[config.mk]
export PLATFORM = ihp-sg13g2
export DESIGN_NAME = pipeline_stall_ctrl_flat
export DESIGN_NICKNAME = d
export VERILOG_FILES = /design/src/rtl/pipeline_stall_ctrl_if.sv /design/src/rtl/pipeline_stall_ctrl.sv /design/src/flat_wrapper.sv
export SDC_FILE = /design/constraint.sdc
export NUM_CORES = 1
export LEC_CHECK = 0
export BUFFER_PORTS_ARGS = -buffer_cell sg13g2_buf_2
export CELL_PAD_IN_SITES_DETAIL_PLACEMENT = 0
export CELL_PAD_IN_SITES_GLOBAL_PLACEMENT = 1
export CORE_ASPECT_RATIO = 2
export CORE_MARGIN = 22
export CORE_UTILIZATION = 44
export CTS_CLUSTER_DIAMETER = 80
export DETAILED_ROUTE_END_ITERATION = 12
export PLACE_DENSITY_LB_ADDON = 0.1
export SYNTH_ARGS = -nofsm -noshare
export SYNTH_HDL_FRONTEND = slang
export SYNTH_SLANG_ARGS = --single-unit
[constraint.sdc]
create_clock -name clk -period 3 [get_ports clk]
set_input_delay 0.15 -clock clk [delete_from_list [all_inputs] [get_ports clk]]
set_output_delay 0.15 -clock clk [all_outputs]
set_load 0.005 [all_outputs]
[src/rtl/pipeline_stall_ctrl_if.sv]
// Hazard-request / pipeline-control bundle between the hazard sources and the stall sequencer.
// master = hazard/pipeline side (drives requests), slave = stall sequencer (drives controls).
interface pipeline_stall_ctrl_if #(
  parameter int ADDR_W = 32,
  parameter int CNT_W  = 16
);
  logic              LoadUse;
  logic              BranchTaken;
  logic [ADDR_W-1:0] BranchTarget;
  logic              ICacheStall;
  logic              DCacheStall;

  logic              PCWrite;
  logic              PCSel;
  logic [ADDR_W-1:0] RedirectPC;
  logic              IFID_Write;
  logic              IFID_Flush;
  logic              IDEX_Write;
  logic              IDEX_Flush;
  logic              EXMEM_Write;
  logic              MEMWB_Write;
  logic [CNT_W-1:0]  StallCount;
  logic              Timeout;

  modport master (
    output LoadUse, BranchTaken, BranchTarget, ICacheStall, DCacheStall,
    input  PCWrite, PCSel, RedirectPC, IFID_Write, IFID_Flush, IDEX_Write,
           IDEX_Flush, EXMEM_Write, MEMWB_Write, StallCount, Timeout
  );

  modport slave (
    input  LoadUse, BranchTaken, BranchTarget, ICacheStall, DCacheStall,
    output PCWrite, PCSel, RedirectPC, IFID_Write, IFID_Flush, IDEX_Write,
           IDEX_Flush, EXMEM_Write, MEMWB_Write, StallCount, Timeout
  );
endinterface

[src/rtl/pipeline_stall_ctrl.sv]
// Stall/flush sequencer for the 5-stage pipeline: per-stage write enables, bubbles,
// PC redirect (with deferral while fetch is busy), stall counter and D-side watchdog.
module pipeline_stall_ctrl #(
  parameter int ADDR_W  = 32,
  parameter int CNT_W   = 16,
  parameter int TIMEOUT = 64
) (
  input  logic                  clk,
  input  logic                  rst,
  pipeline_stall_ctrl_if.slave  bus
);

  localparam int DW = $clog2(TIMEOUT + 1);
  localparam logic [DW-1:0]    DW_MAX  = DW'(TIMEOUT);
  localparam logic [CNT_W-1:0] CNT_MAX = '1;

  typedef enum logic {RUN, REDIR_WAIT} state_t;

  state_t            state, state_nxt;
  logic [ADDR_W-1:0] pend_tgt;
  logic [CNT_W-1:0]  stall_cnt;
  logic [DW-1:0]     dwait_cnt;
  logic              timeout_q;

  logic              pc_write;
  logic              pc_sel;
  logic [ADDR_W-1:0] redirect_pc;
  logic              ifid_write, ifid_flush;
  logic              idex_write, idex_flush;
  logic              exmem_write, memwb_write;

  // State register
  always_ff @(posedge clk) begin
    if (rst) state <= RUN;
    else     state <= state_nxt;
  end

  // Next-state logic
  always_comb begin
    state_nxt = state;
    unique case (state)
      RUN: begin
        if (!bus.DCacheStall && bus.BranchTaken && bus.ICacheStall)
          state_nxt = REDIR_WAIT;
      end
      REDIR_WAIT: begin
        if (!bus.DCacheStall && !bus.ICacheStall)
          state_nxt = RUN;
      end
      default: state_nxt = RUN;
    endcase
  end

  // Output logic: Write defaults to 1, Flush to 0; Flush overrides Write downstream
  always_comb begin
    pc_write    = 1'b1;
    pc_sel      = 1'b0;
    redirect_pc = '0;
    ifid_write  = 1'b1;
    ifid_flush  = 1'b0;
    idex_write  = 1'b1;
    idex_flush  = 1'b0;
    exmem_write = 1'b1;
    memwb_write = 1'b1;
    if (rst) begin
      pc_write    = 1'b0;
      ifid_write  = 1'b0;
      idex_write  = 1'b0;
      exmem_write = 1'b0;
      memwb_write = 1'b0;
      ifid_flush  = 1'b1;
      idex_flush  = 1'b1;
    end else begin
      unique case (state)
        RUN: begin
          redirect_pc = bus.BranchTarget;
          if (bus.DCacheStall) begin
            // Whole pipe frozen; the EX branch stays put and is replayed on release
            pc_write    = 1'b0;
            ifid_write  = 1'b0;
            idex_write  = 1'b0;
            exmem_write = 1'b0;
            memwb_write = 1'b0;
          end else if (bus.BranchTaken && !bus.ICacheStall) begin
            pc_sel     = 1'b1;
            ifid_flush = 1'b1;
            idex_flush = 1'b1;
          end else if (bus.BranchTaken) begin
            pc_write   = 1'b0;
            ifid_flush = 1'b1;
            idex_flush = 1'b1;
          end else if (bus.LoadUse) begin
            // Covers load-use alone and load-use with a fetch stall: same response
            pc_write   = 1'b0;
            ifid_write = 1'b0;
            idex_flush = 1'b1;
          end else if (bus.ICacheStall) begin
            pc_write   = 1'b0;
            ifid_flush = 1'b1;
          end
        end
        REDIR_WAIT: begin
          redirect_pc = pend_tgt;
          ifid_flush  = 1'b1;
          if (bus.DCacheStall) begin
            pc_write    = 1'b0;
            ifid_write  = 1'b0;
            idex_write  = 1'b0;
            exmem_write = 1'b0;
            memwb_write = 1'b0;
          end else if (bus.ICacheStall) begin
            pc_write = 1'b0;
          end else begin
            pc_sel = 1'b1;
          end
        end
        default: ;
      endcase
    end
  end

  // Deferred redirect target; a late branch in REDIR_WAIT replaces the older one
  always_ff @(posedge clk) begin
    if (rst) begin
      pend_tgt <= '0;
    end else if (state == RUN) begin
      if (!bus.DCacheStall && bus.BranchTaken && bus.ICacheStall)
        pend_tgt <= bus.BranchTarget;
    end else if (bus.BranchTaken) begin
      pend_tgt <= bus.BranchTarget;
    end
  end

  always_ff @(posedge clk) begin
    if (rst)
      stall_cnt <= '0;
    else if (!pc_write && stall_cnt != CNT_MAX)
      stall_cnt <= stall_cnt + 1'b1;
  end

  // Watchdog: Timeout latches on the edge that completes the TIMEOUT-th stalled cycle
  always_ff @(posedge clk) begin
    if (rst) begin
      dwait_cnt <= '0;
      timeout_q <= 1'b0;
    end else if (bus.DCacheStall) begin
      if (dwait_cnt != DW_MAX) begin
        dwait_cnt <= dwait_cnt + 1'b1;
        if (dwait_cnt + 1'b1 == DW_MAX)
          timeout_q <= 1'b1;
      end
    end else begin
      dwait_cnt <= '0;
    end
  end

  assign bus.PCWrite     = pc_write;
  assign bus.PCSel       = pc_sel;
  assign bus.RedirectPC  = redirect_pc;
  assign bus.IFID_Write  = ifid_write;
  assign bus.IFID_Flush  = ifid_flush;
  assign bus.IDEX_Write  = idex_write;
  assign bus.IDEX_Flush  = idex_flush;
  assign bus.EXMEM_Write = exmem_write;
  assign bus.MEMWB_Write = memwb_write;
  assign bus.StallCount  = stall_cnt;
  assign bus.Timeout     = timeout_q;

endmodule

[src/flat_wrapper.sv]
// flat-port wrapper written by rule: the top's interface ports become plain ports
module pipeline_stall_ctrl_flat 
#(
  parameter int ADDR_W  = 32,
  parameter int CNT_W   = 16,
  parameter int TIMEOUT = 64
)
  (clk, rst, bus_LoadUse, bus_BranchTaken, bus_BranchTarget, bus_ICacheStall, bus_DCacheStall, bus_PCWrite, bus_PCSel, bus_RedirectPC, bus_IFID_Write, bus_IFID_Flush, bus_IDEX_Write, bus_IDEX_Flush, bus_EXMEM_Write, bus_MEMWB_Write, bus_StallCount, bus_Timeout);
  pipeline_stall_ctrl_if #(.ADDR_W(ADDR_W), .CNT_W(CNT_W)) bus_i ();
  input  logic clk;
  input  logic rst;
  input wire logic [$bits(bus_i.LoadUse)-1:0] bus_LoadUse;
  input wire logic [$bits(bus_i.BranchTaken)-1:0] bus_BranchTaken;
  input wire logic [$bits(bus_i.BranchTarget)-1:0] bus_BranchTarget;
  input wire logic [$bits(bus_i.ICacheStall)-1:0] bus_ICacheStall;
  input wire logic [$bits(bus_i.DCacheStall)-1:0] bus_DCacheStall;
  output wire logic [$bits(bus_i.PCWrite)-1:0] bus_PCWrite;
  output wire logic [$bits(bus_i.PCSel)-1:0] bus_PCSel;
  output wire logic [$bits(bus_i.RedirectPC)-1:0] bus_RedirectPC;
  output wire logic [$bits(bus_i.IFID_Write)-1:0] bus_IFID_Write;
  output wire logic [$bits(bus_i.IFID_Flush)-1:0] bus_IFID_Flush;
  output wire logic [$bits(bus_i.IDEX_Write)-1:0] bus_IDEX_Write;
  output wire logic [$bits(bus_i.IDEX_Flush)-1:0] bus_IDEX_Flush;
  output wire logic [$bits(bus_i.EXMEM_Write)-1:0] bus_EXMEM_Write;
  output wire logic [$bits(bus_i.MEMWB_Write)-1:0] bus_MEMWB_Write;
  output wire logic [$bits(bus_i.StallCount)-1:0] bus_StallCount;
  output wire logic [$bits(bus_i.Timeout)-1:0] bus_Timeout;
  assign bus_i.LoadUse = bus_LoadUse;
  assign bus_i.BranchTaken = bus_BranchTaken;
  assign bus_i.BranchTarget = bus_BranchTarget;
  assign bus_i.ICacheStall = bus_ICacheStall;
  assign bus_i.DCacheStall = bus_DCacheStall;
  assign bus_PCWrite = bus_i.PCWrite;
  assign bus_PCSel = bus_i.PCSel;
  assign bus_RedirectPC = bus_i.RedirectPC;
  assign bus_IFID_Write = bus_i.IFID_Write;
  assign bus_IFID_Flush = bus_i.IFID_Flush;
  assign bus_IDEX_Write = bus_i.IDEX_Write;
  assign bus_IDEX_Flush = bus_i.IDEX_Flush;
  assign bus_EXMEM_Write = bus_i.EXMEM_Write;
  assign bus_MEMWB_Write = bus_i.MEMWB_Write;
  assign bus_StallCount = bus_i.StallCount;
  assign bus_Timeout = bus_i.Timeout;
  pipeline_stall_ctrl #(.ADDR_W(ADDR_W), .CNT_W(CNT_W), .TIMEOUT(TIMEOUT)) u_core (.clk(clk), .rst(rst), .bus(bus_i));
endmodule
==> flow_summary.ini, run 1 <==
[timing]
worst_pin_slew_ns = 0.343
slew_viol_final = 0
fin_hold_ws_ns = 0.0341
fmax_ghz = 0.618
rsz0062_at_grt = no
drv_fanout = 1
fin_crit_sh_pct = 53.9
finalClockSkew_ns = 0.00517
hold_viol = 0
min_period_ns = 1.62
fin_setup_tns_ns = 0
setup_viol = 0
relSlewSlack_pct = 86.3

[grt]
gr-total-overflow = 0
grt_pass1_vias = 3298
antenna_found_initial = 0
grt_max_degree = 17
grt_pass1_wl_um = 20900
grt_use_total_pct = 7.38

[clock_network]
cts_tree = done
path_clk_slew_ns = 0.03
cts_root_buffer = buf_8
cts_buffer_depth = 2
cts-resized-gates = 0
cts-hold-fix-buffers = 0
cts_setup_buffers = 0
clk_latency_ns = 0.30
cts_sinks = 57
htreeDepth = 4
numCtsBuffers = 17

[floorplanning]
core_mm2 = 0.0133
io_pins = 95
start_util_pct = 44.7
std_cell_rows = 43
die_area_mm2 = 0.0263
die_y_um = 209
taps = 0
die-width_um = 126

[layout]
stdcell_count = 595
final-seq-area_mm2 = 0.00279
nFillCells = 759
drive_above_1_share_pct = 19.7
area_growth_pct = 34.2
diodes = 0
multi_input_area_mm2 = 0.00281
fin_nets = 628
final_core_util_pct = 59.9

[synth]
seq_area_frac_synth_pct = 46.8
synth_top_area_share_pct = 46.8
synthesis.area_mm2 = 0.00596
synth.largest_area_cell = dfrbpq_1
syn_avg_cell_area_um2 = 14.4
synth_area_leaders = dfrbpq_1 (47%), nand2_1 (16%), a21oi_1 (11%), nor2_1 (2.7%), buf_1 (2.6%)
netlist_instances = 415
ys_ff_latch = 57
yosys_warnings = 1
ys_types = 32
yosys_most_used_dff = dfrbpq_1

[placed_design]
dpl.hpwl_um = 11000
dp.cells = 571
portBuffers = 94
place_congestion = 0.568

[critical_path]
path_max_fanout = 7
cp-end-kind = output pin
startpoint_type = register
crit_type = register to output pin
endpoint = bus_RedirectPC[14]
timing.rr.start = u_core.state
crit_start = u_core.state
r2r_cells = 7
r2r_slack_ns = 1.48
arrival_ns = 1.47
regToRegEndpoint = u_core.pend_tgt[13]
cp_data_required_time_ns = 2.85

[detailed_routing]
dr.first_iter.drc_count = 141
ant_nets = 0
dr_wl_metal4_um = 269
drc = 0
metal3WireLength_um = 5650
dr.pass1.iters = 4
routed_wl_um = 13600
via_per_inst = 5.43
dr_total_vias = 3233
wl_per_cell_um = 22.8
metal2_length_um = 7640

[power_and_ir_drop]
power.density_mw_per_mm2 = 290
leakage_nw = 373
ir_drop_v = 0.00482

[run_status]
violations = fanout limit
status = complete, but fails checks

[run]
max-cap-violations = 0

[worst_hold_path]
min_path_type = input port to register
-- final cells by class --
class | instances | share of cell area [%]
multi-input cells | 313 | 35.2
clock buffers | 17 | 9.37
repair buffers | 129 | 13.8
flip-flops and latches | 57 | 34.9
tie cells | 57 | 5.17
inverters | 15 | 1.04
clock inverters | 7 | 0.477
-- state kept, by name, indices dropped and copies added, names as in the netlist --
signal,cells
u_core.bus.StallCount,16
u_core.pend_tgt,32
u_core.dwait_cnt,7
u_core.bus.Timeout,1
u_core.state,1
-- through the flow --
stage / area [µm²] / total power [mW] / setup slack [ns]
finish: 8000 / 2.32 / 1.38
global route: 8000 / 2.39 / 1.23
CTS: 8000 / 2.34 / 1.37
detailed placement: 7210 / 1.23 / 1.50
global placement: 7210 / 1.22 / 1.59
floorplan: 6370 / 1.16 / 1.98
-- cells in the final DEF, fill, tap and decap left out, drive strengths merged --
cell type and instances:
a21o 3, a21oi 73, a221oi 9, and2 5
and3 3, and4 6, buf 146, dfrbpq 57
inv 22, mux2 7, nand2 135, nand2b 5
nand3 5, nand4 10, nor2 24, nor2b 5
nor3 9, nor4 3, o21ai 3, or3 1
or4 1, tiehi 57, xnor2 3, xor2 3
-- report_power, final --
| group | internal, mW | switching (mW) | total, mW |
|---|---|---|---|
| registers | 1.06 | 0.0110 | 1.07 |
| logic | 0.0597 | 0.0864 | 0.146 |
| clock network | 0.803 | 0.297 | 1.10 |
-- worst min-delay path by stage --
stage                          from  slack (ns)  cells past startpoint                  end
6_report        bus_BranchTarget[0]        0.03                      3   u_core.pend_tgt[0]
5_1_grt         bus_BranchTarget[4]        0.02                      3   u_core.pend_tgt[4]
4_1_cts        bus_BranchTarget[30]        0.02                      3  u_core.pend_tgt[30]
3_5_place_dp     u_core.bus.Timeout        0.28                      2   u_core.bus.Timeout
3_3_place_gp     u_core.pend_tgt[8]        0.29                      2   u_core.pend_tgt[8]
2_1_floorplan   bus_BranchTarget[0]        0.26                      2   u_core.pend_tgt[0]
-- kinds of logic (layout without fill, tap and decap cells) --
group,count (synthesis),count (layout),share of synthesized area (%)
simple gates,212,212,29.2
xor+xnor,6,6,1.46
flops,57,57,46.8
other cells,1,57,0.122
mux,7,7,2.13
compound gates,88,88,14.4
buf+inv,44,168,5.84
-- cell usage after synthesis, drive strengths merged (5+ instances only) --
master,instances
buf,29
a221oi,9
nor2b,5
dfrbpq,57
nand4,10
nor2,24
inv,15
nand3,5
nor3,9
mux2,7
nand2,135
and4,6
and2,5
nand2b,5
a21oi,73
-- critical path, stage by stage (launching register included) --
cell      delay (ns)
dfrbpq_1        0.24
buf_1           0.19
buf_1           0.17
buf_1           0.17
buf_1           0.15
nand2_1         0.08
a21oi_1         0.08
buf_2           0.09
-- routing by layer --
layer | global-route usage (%) | part of all wire, % | vias up
Metal1 | - | - | 1737
Metal2 | 20.4 | 56 | 1442
Metal3 | 10.5 | 42 | 54
Metal4 | 0 | 2.0 | 0
Metal5 | 0 | 0 | -
No activity file was read; power rests on OpenSTA's default activity.
==> inputs of run 2 (changes only) <==
--- a/config.mk
+++ b/config.mk
@@ -10,7 +10,7 @@
 export CELL_PAD_IN_SITES_GLOBAL_PLACEMENT = 1
 export CORE_ASPECT_RATIO = 2
 export CORE_MARGIN = 22
-export CORE_UTILIZATION = 44
+export CORE_UTILIZATION = 41
 export CTS_CLUSTER_DIAMETER = 80
 export DETAILED_ROUTE_END_ITERATION = 12
 export PLACE_DENSITY_LB_ADDON = 0.1
==> constraint.sdc (replaced) <==
create_clock -name clk -period 1.7 [get_ports clk]
set_input_delay 0.085 -clock clk [delete_from_list [all_inputs] [get_ports clk]]
set_output_delay 0.085 -clock clk [all_outputs]
set_load 0.005 [all_outputs]
==> run 2 against run 1 <==
The run still ends with fanout limit unresolved. Largest power group unchanged. Utilization grew 0.52 points. Global-route usage shrank 0.24 points. Power up 78%. Critical path depth decreased by 1. Non-clock buffer count rose by 35. Via count is 4.4% higher. First-iteration DRC count is 21% higher. Critical endpoint is now bus_RedirectPC[18]. Combinational power increased by 110%. Final area up 6.8%. Sequential power grew 77%. Die area rose by 5.2%.
==> flow_summary.ini, run 2 (synthesized netlist as in run 1, its figures left out) <==
[run_status]
status = complete, but fails checks
violations = fanout limit

[critical_path]
timing.rr.start = u_core.state
path_max_fanout = 8
cpMaxStageDelayCell = buf_1
crit_start = u_core.state
cp_data_required_time_ns = 1.62
r2r_slack_ns = 0.49
r2r_cells = 6
arrival_ns = 1.34
crit_chain = inv_1, buf_1, buf_1, nand2_1, a21oi_1, buf_2
endpoint = bus_RedirectPC[18]
max_stage_delay_ns = 0.21
regToRegEndpoint = u_core.bus.StallCount[10]
cp-end-kind = output pin
startpoint_type = register
crit_top_cell = buf_1
crit_type = register to output pin

[timing]
relSlewSlack_pct = 90.5
hold_viol = 0
fmax_ghz = 0.702
setup_viol = 0
fin_setup_tns_ns = 0
rsz0062_at_grt = no
worst_pin_slew_ns = 0.237
fin_crit_sh_pct = 83.8
min_period_ns = 1.43
drv_fanout = 1
finalClockSkew_ns = 0.00636
slew_viol_final = 0

[detailed_routing]
wl_per_cell_um = 22.0
routed_wl_um = 13900
dr.pass1.iters = 4
drc = 0
ant_nets = 0
dr.first_iter.drc_count = 171
dr_total_vias = 3376
via_per_inst = 5.36

[layout]
regMostFlops = u_core.pend_tgt
area_growth_pct = 43.3
drive_above_1_share_pct = 18.7
final_area_mm2 = 0.00854
final_cell_mix = nand2_1 (134), buf_2 (95), a21oi_1 (73)
fin_nets = 663
layout_commonest_cell = nand2_1
largest_reg_flops = 32
nFillCells = 776
diodes = 0

[power_and_ir_drop]
leakage_nw = 401
ir_drop_v = 0.0114
power.density_mw_per_mm2 = 482

[floorplanning]
std_cell_rows = 44
die_y_um = 215
die_area_mm2 = 0.0277
io_pins = 95
start_util_pct = 42.2
die-width_um = 129
taps = 0
core_mm2 = 0.0141

[grt]
grt_use_total_pct = 7.13
grt_pass1_vias = 3372
grt_pass1_wl_um = 21600
antenna_found_initial = 0
gr-total-overflow = 0
grt_max_degree = 17

[clock_network]
path_clk_slew_ns = 0.03
cts_sinks = 57
cts_buffer_depth = 2
htreeDepth = 4
cts_tree = done
clk_latency_ns = 0.29
cts_root_buffer = buf_8
numCtsBuffers = 17
cts_setup_buffers = 0

[run]
max-cap-violations = 0

[placed_design]
dpl.hpwl_um = 11000
place_congestion = 0.519
postPlaceCellArea_mm2 = 0.00723
portBuffers = 94

[worst_hold_path]
min_path_type = input port to register
-- run 2: cell count changes in the layout (fill, tap and decap cells not counted) --
cell / previous run / this run
dlygate4sd3_1: 0 / 32
buf_2: 94 / 95
buf_1: 35 / 37
-- run 2: worst max-delay path, delay by kind of cell (launching register included) --
| family | cells | cell delay, ns |
|---|---|---|
| compound gates | 1 | 0.11 |
| flops | 1 | 0.19 |
| buf+inv | 4 | 0.67 |
| simple gates | 1 | 0.09 |
-- run 2: repair_timing --
item                      CTS  global route
resized for setup           0             0
hold endpoints to repair   32             0
hold buffers               32             0
-- run 2: per-layer routing --
metal / vias up / global-route usage, % / part of all wire, % / wire [µm]
Metal5: - / 0 / 0.036 / 5
Metal3: 84 / 10.4 / 42 / 5830
Metal1: 1815 / - / - / -
Metal2: 1475 / 18.9 / 56 / 7710
Metal4: 2 / 0.101 / 2.5 / 346
-- run 2: layout make-up --
class                           count  area (µm²)  share of cell area (%)
Clock inverter                      7        38.1                   0.446
Timing Repair Buffer              164        1650                    19.4
Multi-Input combinational cell    313        2810                    32.9
Clock buffer                       17         749                    8.77
Sequential cell                    57        2790                    32.7
Tie cell                           57         414                    4.84
Inverter                           15        83.5                   0.977
-- run 2: worst min path at each step --
stage                         start                   to  cells after the start
2_1_floorplan   bus_BranchTarget[0]   u_core.pend_tgt[0]                      2
3_3_place_gp   bus_BranchTarget[30]  u_core.pend_tgt[30]                      3
3_5_place_dp    bus_BranchTarget[2]   u_core.pend_tgt[2]                      3
4_1_cts             bus_ICacheStall         u_core.state                      3
5_1_grt             bus_ICacheStall         u_core.state                      3
6_report            bus_ICacheStall         u_core.state                      3
-- run 2: power breakdown --
part / internal, mW / switching (mW) / total (mW)
Clock: 1.42 / 0.510 / 1.93
Sequential: 1.87 / 0.0186 / 1.89
Combinational: 0.145 / 0.158 / 0.303
-- run 2: per-stage QoR --
| step | hold WS (ns) | setup slack, ns | utilization (%) | power, mW | std cells |
|---|---|---|---|---|---|
| global placement | 0.266 | 0.506 | 51.2 | 2.16 | 574 |
| floorplan | 0.191 | 0.675 | - | 2.04 | 471 |
| detailed placement | 0.268 | 0.468 | 51.2 | 2.16 | 574 |
| CTS | 0.0153 | 0.260 | 60.5 | 4.16 | 630 |
| global route | 0.0245 | 0.168 | 60.5 | 4.26 | 630 |
| finish | 0.0284 | 0.275 | 60.5 | 4.12 | 630 |
==> inputs of run 3 (changes only) <==
--- a/config.mk
+++ b/config.mk
@@ -10,7 +10,7 @@
 export CELL_PAD_IN_SITES_GLOBAL_PLACEMENT = 1
 export CORE_ASPECT_RATIO = 2
 export CORE_MARGIN = 22
-export CORE_UTILIZATION = 41
+export CORE_UTILIZATION = 37
 export CTS_CLUSTER_DIAMETER = 80
 export DETAILED_ROUTE_END_ITERATION = 12
 export PLACE_DENSITY_LB_ADDON = 0.1
==> constraint.sdc (replaced) <==
create_clock -name clk -period 1.2 [get_ports clk]
set_input_delay 0.06 -clock clk [delete_from_list [all_inputs] [get_ports clk]]
set_output_delay 0.06 -clock clk [all_outputs]
set_load 0.005 [all_outputs]
==> run 3 against run 2 <==
The flow still finishes with violations (fanout limit). Sequential share of layout area is 1.0 points lower. Worst hold slack better by 0.016 ns. Die area is 7.8% higher.
==> flow_summary.ini, run 3 (synthesized netlist as in run 1, its figures left out) <==
[critical_path]
crit_chain = and4_1, nand3_1, nor3_2, mux2_1
cp_data_required_time_ns = 1.37
timing.rr.start = u_core.bus.StallCount[3]
critPathTopFamily = simple AND/OR/NAND/NOR gates
path_max_fanout = 5
cp-end-kind = register
r2r_cells = 4
max_stage_delay_ns = 0.24
r2r_slack_ns = 0.06
regToRegEndpoint = u_core.bus.StallCount[7]
crit_type = register to register
cpMaxStageDelayCell = and4_1
crit_start = u_core.bus.StallCount[3]
path_buf_inv = 0
arrival_ns = 1.32
startpoint_type = register

[clock_network]
path_clk_slew_ns = 0.03
cts_buffer_depth = 2
htreeDepth = 4
clk_latency_ns = 0.29
cts_root_buffer = buf_8
cts_tree = done
numCtsBuffers = 17
cts_sinks = 57

[layout]
layout_commonest_cell = nand2_1
final_cell_mix = nand2_1 (134), buf_2 (98), a21oi_1 (73)
largest_reg_flops = 32
nFillCells = 965
multi_input_area_mm2 = 0.00281
area_growth_pct = 48.1
regMostFlops = u_core.pend_tgt
diodes = 0
drive_above_1_share_pct = 20.3
fin_nets = 684
final-seq-area_mm2 = 0.00279

[placed_design]
dp_slack_ns = 0.0497
place_congestion = 0.546
dpl.hpwl_um = 11700
portBuffers = 94

[timing]
fmax_ghz = 0.877
relSlewSlack_pct = 89.0
rsz0062_at_grt = no
fin_crit_sh_pct = 95.0
fin_setup_tns_ns = 0
setup_ws_ns = 0.0594
min_period_ns = 1.14
hold_viol = 0
slew_viol_final = 0
finalClockSkew_ns = 0.00346
setup_viol = 0
drv_fanout = 1
worst_pin_slew_ns = 0.275

[floorplanning]
taps = 0
die-width_um = 134
io_pins = 95
start_util_pct = 37.6
core_mm2 = 0.0159
die_area_mm2 = 0.0299
die_y_um = 223
std_cell_rows = 47

[worst_hold_path]
hold_end = u_core.bus.StallCount[2]
min_path_type = input port to register
hold_depth = 3
hp-start = rst

[grt]
gr-total-overflow = 0
grt_max_degree = 17
grt_use_total_pct = 7.14
antenna_found_initial = 0
grt_pass1_vias = 3506
grt_pass1_wl_um = 23200

[run_status]
status = complete, but fails checks
violations = fanout limit

[run]
max-cap-violations = 0

[detailed_routing]
wl_per_cell_um = 22.8
dr.first_iter.drc_count = 174
dr.pass1.iters = 4
routed_wl_um = 14800
via_per_inst = 5.30
drc = 0
dr_total_vias = 3452
ant_nets = 0

[power_and_ir_drop]
ir_drop_v = 0.00531
leakage_nw = 487
power.density_mw_per_mm2 = 668
-- run 3: metal layers --
metal	wire [µm]	share of wire [%]	track usage, %
Metal3	6130	41	10.3
Metal4	356	2.4	0.0618
Metal2	8350	56	19.1
Metal5	0	0	0
-- run 3: power breakdown --
group / switching (mW) / total [mW] / internal [mW]
sequential: 0.0237 / 2.67 / 2.65
clock: 0.751 / 2.76 / 2.01
combinational: 0.235 / 0.463 / 0.228
-- run 3: worst max path at each step --
stage | to | slack [ns] | cells after the start
global route | u_core.bus.StallCount[2] | 0.003 | 6
detailed placement | u_core.bus.StallCount[2] | 0.05 | 5
CTS | bus_RedirectPC[17] | 0.004 | 5
global placement | u_core.bus.StallCount[2] | 0.06 | 5
floorplan | u_core.bus.StallCount[1] | 0.18 | 4
finish | u_core.bus.StallCount[7] | 0.06 | 4
-- run 3: repair_timing --
action / in CTS / in global routing
endpoints found under the hold margin: 33 / 0
hold buffers: 34 / 0
gates resized for setup: 11 / 4
pin swaps: 0 / 3
setup buffers: 0 / 3
setup endpoints to repair: 24 / 30
-- run 3: worst register-to-register path: stages, from the launching register on --
cell,delay [ns]
dfrbpq_1,0.22
and4_1,0.24
nand3_1,0.16
nor3_2,0.20
mux2_1,0.20
-- run 3: per-stage QoR --
stage	hold WS (ns)	std cells	instance area [µm²]	utilization [%]	total power [mW]
after global placement	0.239	590	7380	46.5	3.08
after CTS	0.0350	648	8760	55.2	5.95
after floorplan	0.166	471	6370	-	2.89
final	0.0446	651	8830	55.7	5.90
after detailed placement	0.246	590	7380	46.5	3.08
after global routing	0.0394	651	8830	55.7	6.10
-- run 3: area by class of cell --
| class | count | area share [%] |
|---|---|---|
| multi-input cells | 313 | 31.9 |
| flip-flops and latches | 57 | 31.7 |
| clock inverters | 7 | 0.432 |
| tie cells | 57 | 4.69 |
| clock buffers | 17 | 8.49 |
| inverters | 15 | 1.01 |
| repair buffers | 185 | 21.9 |
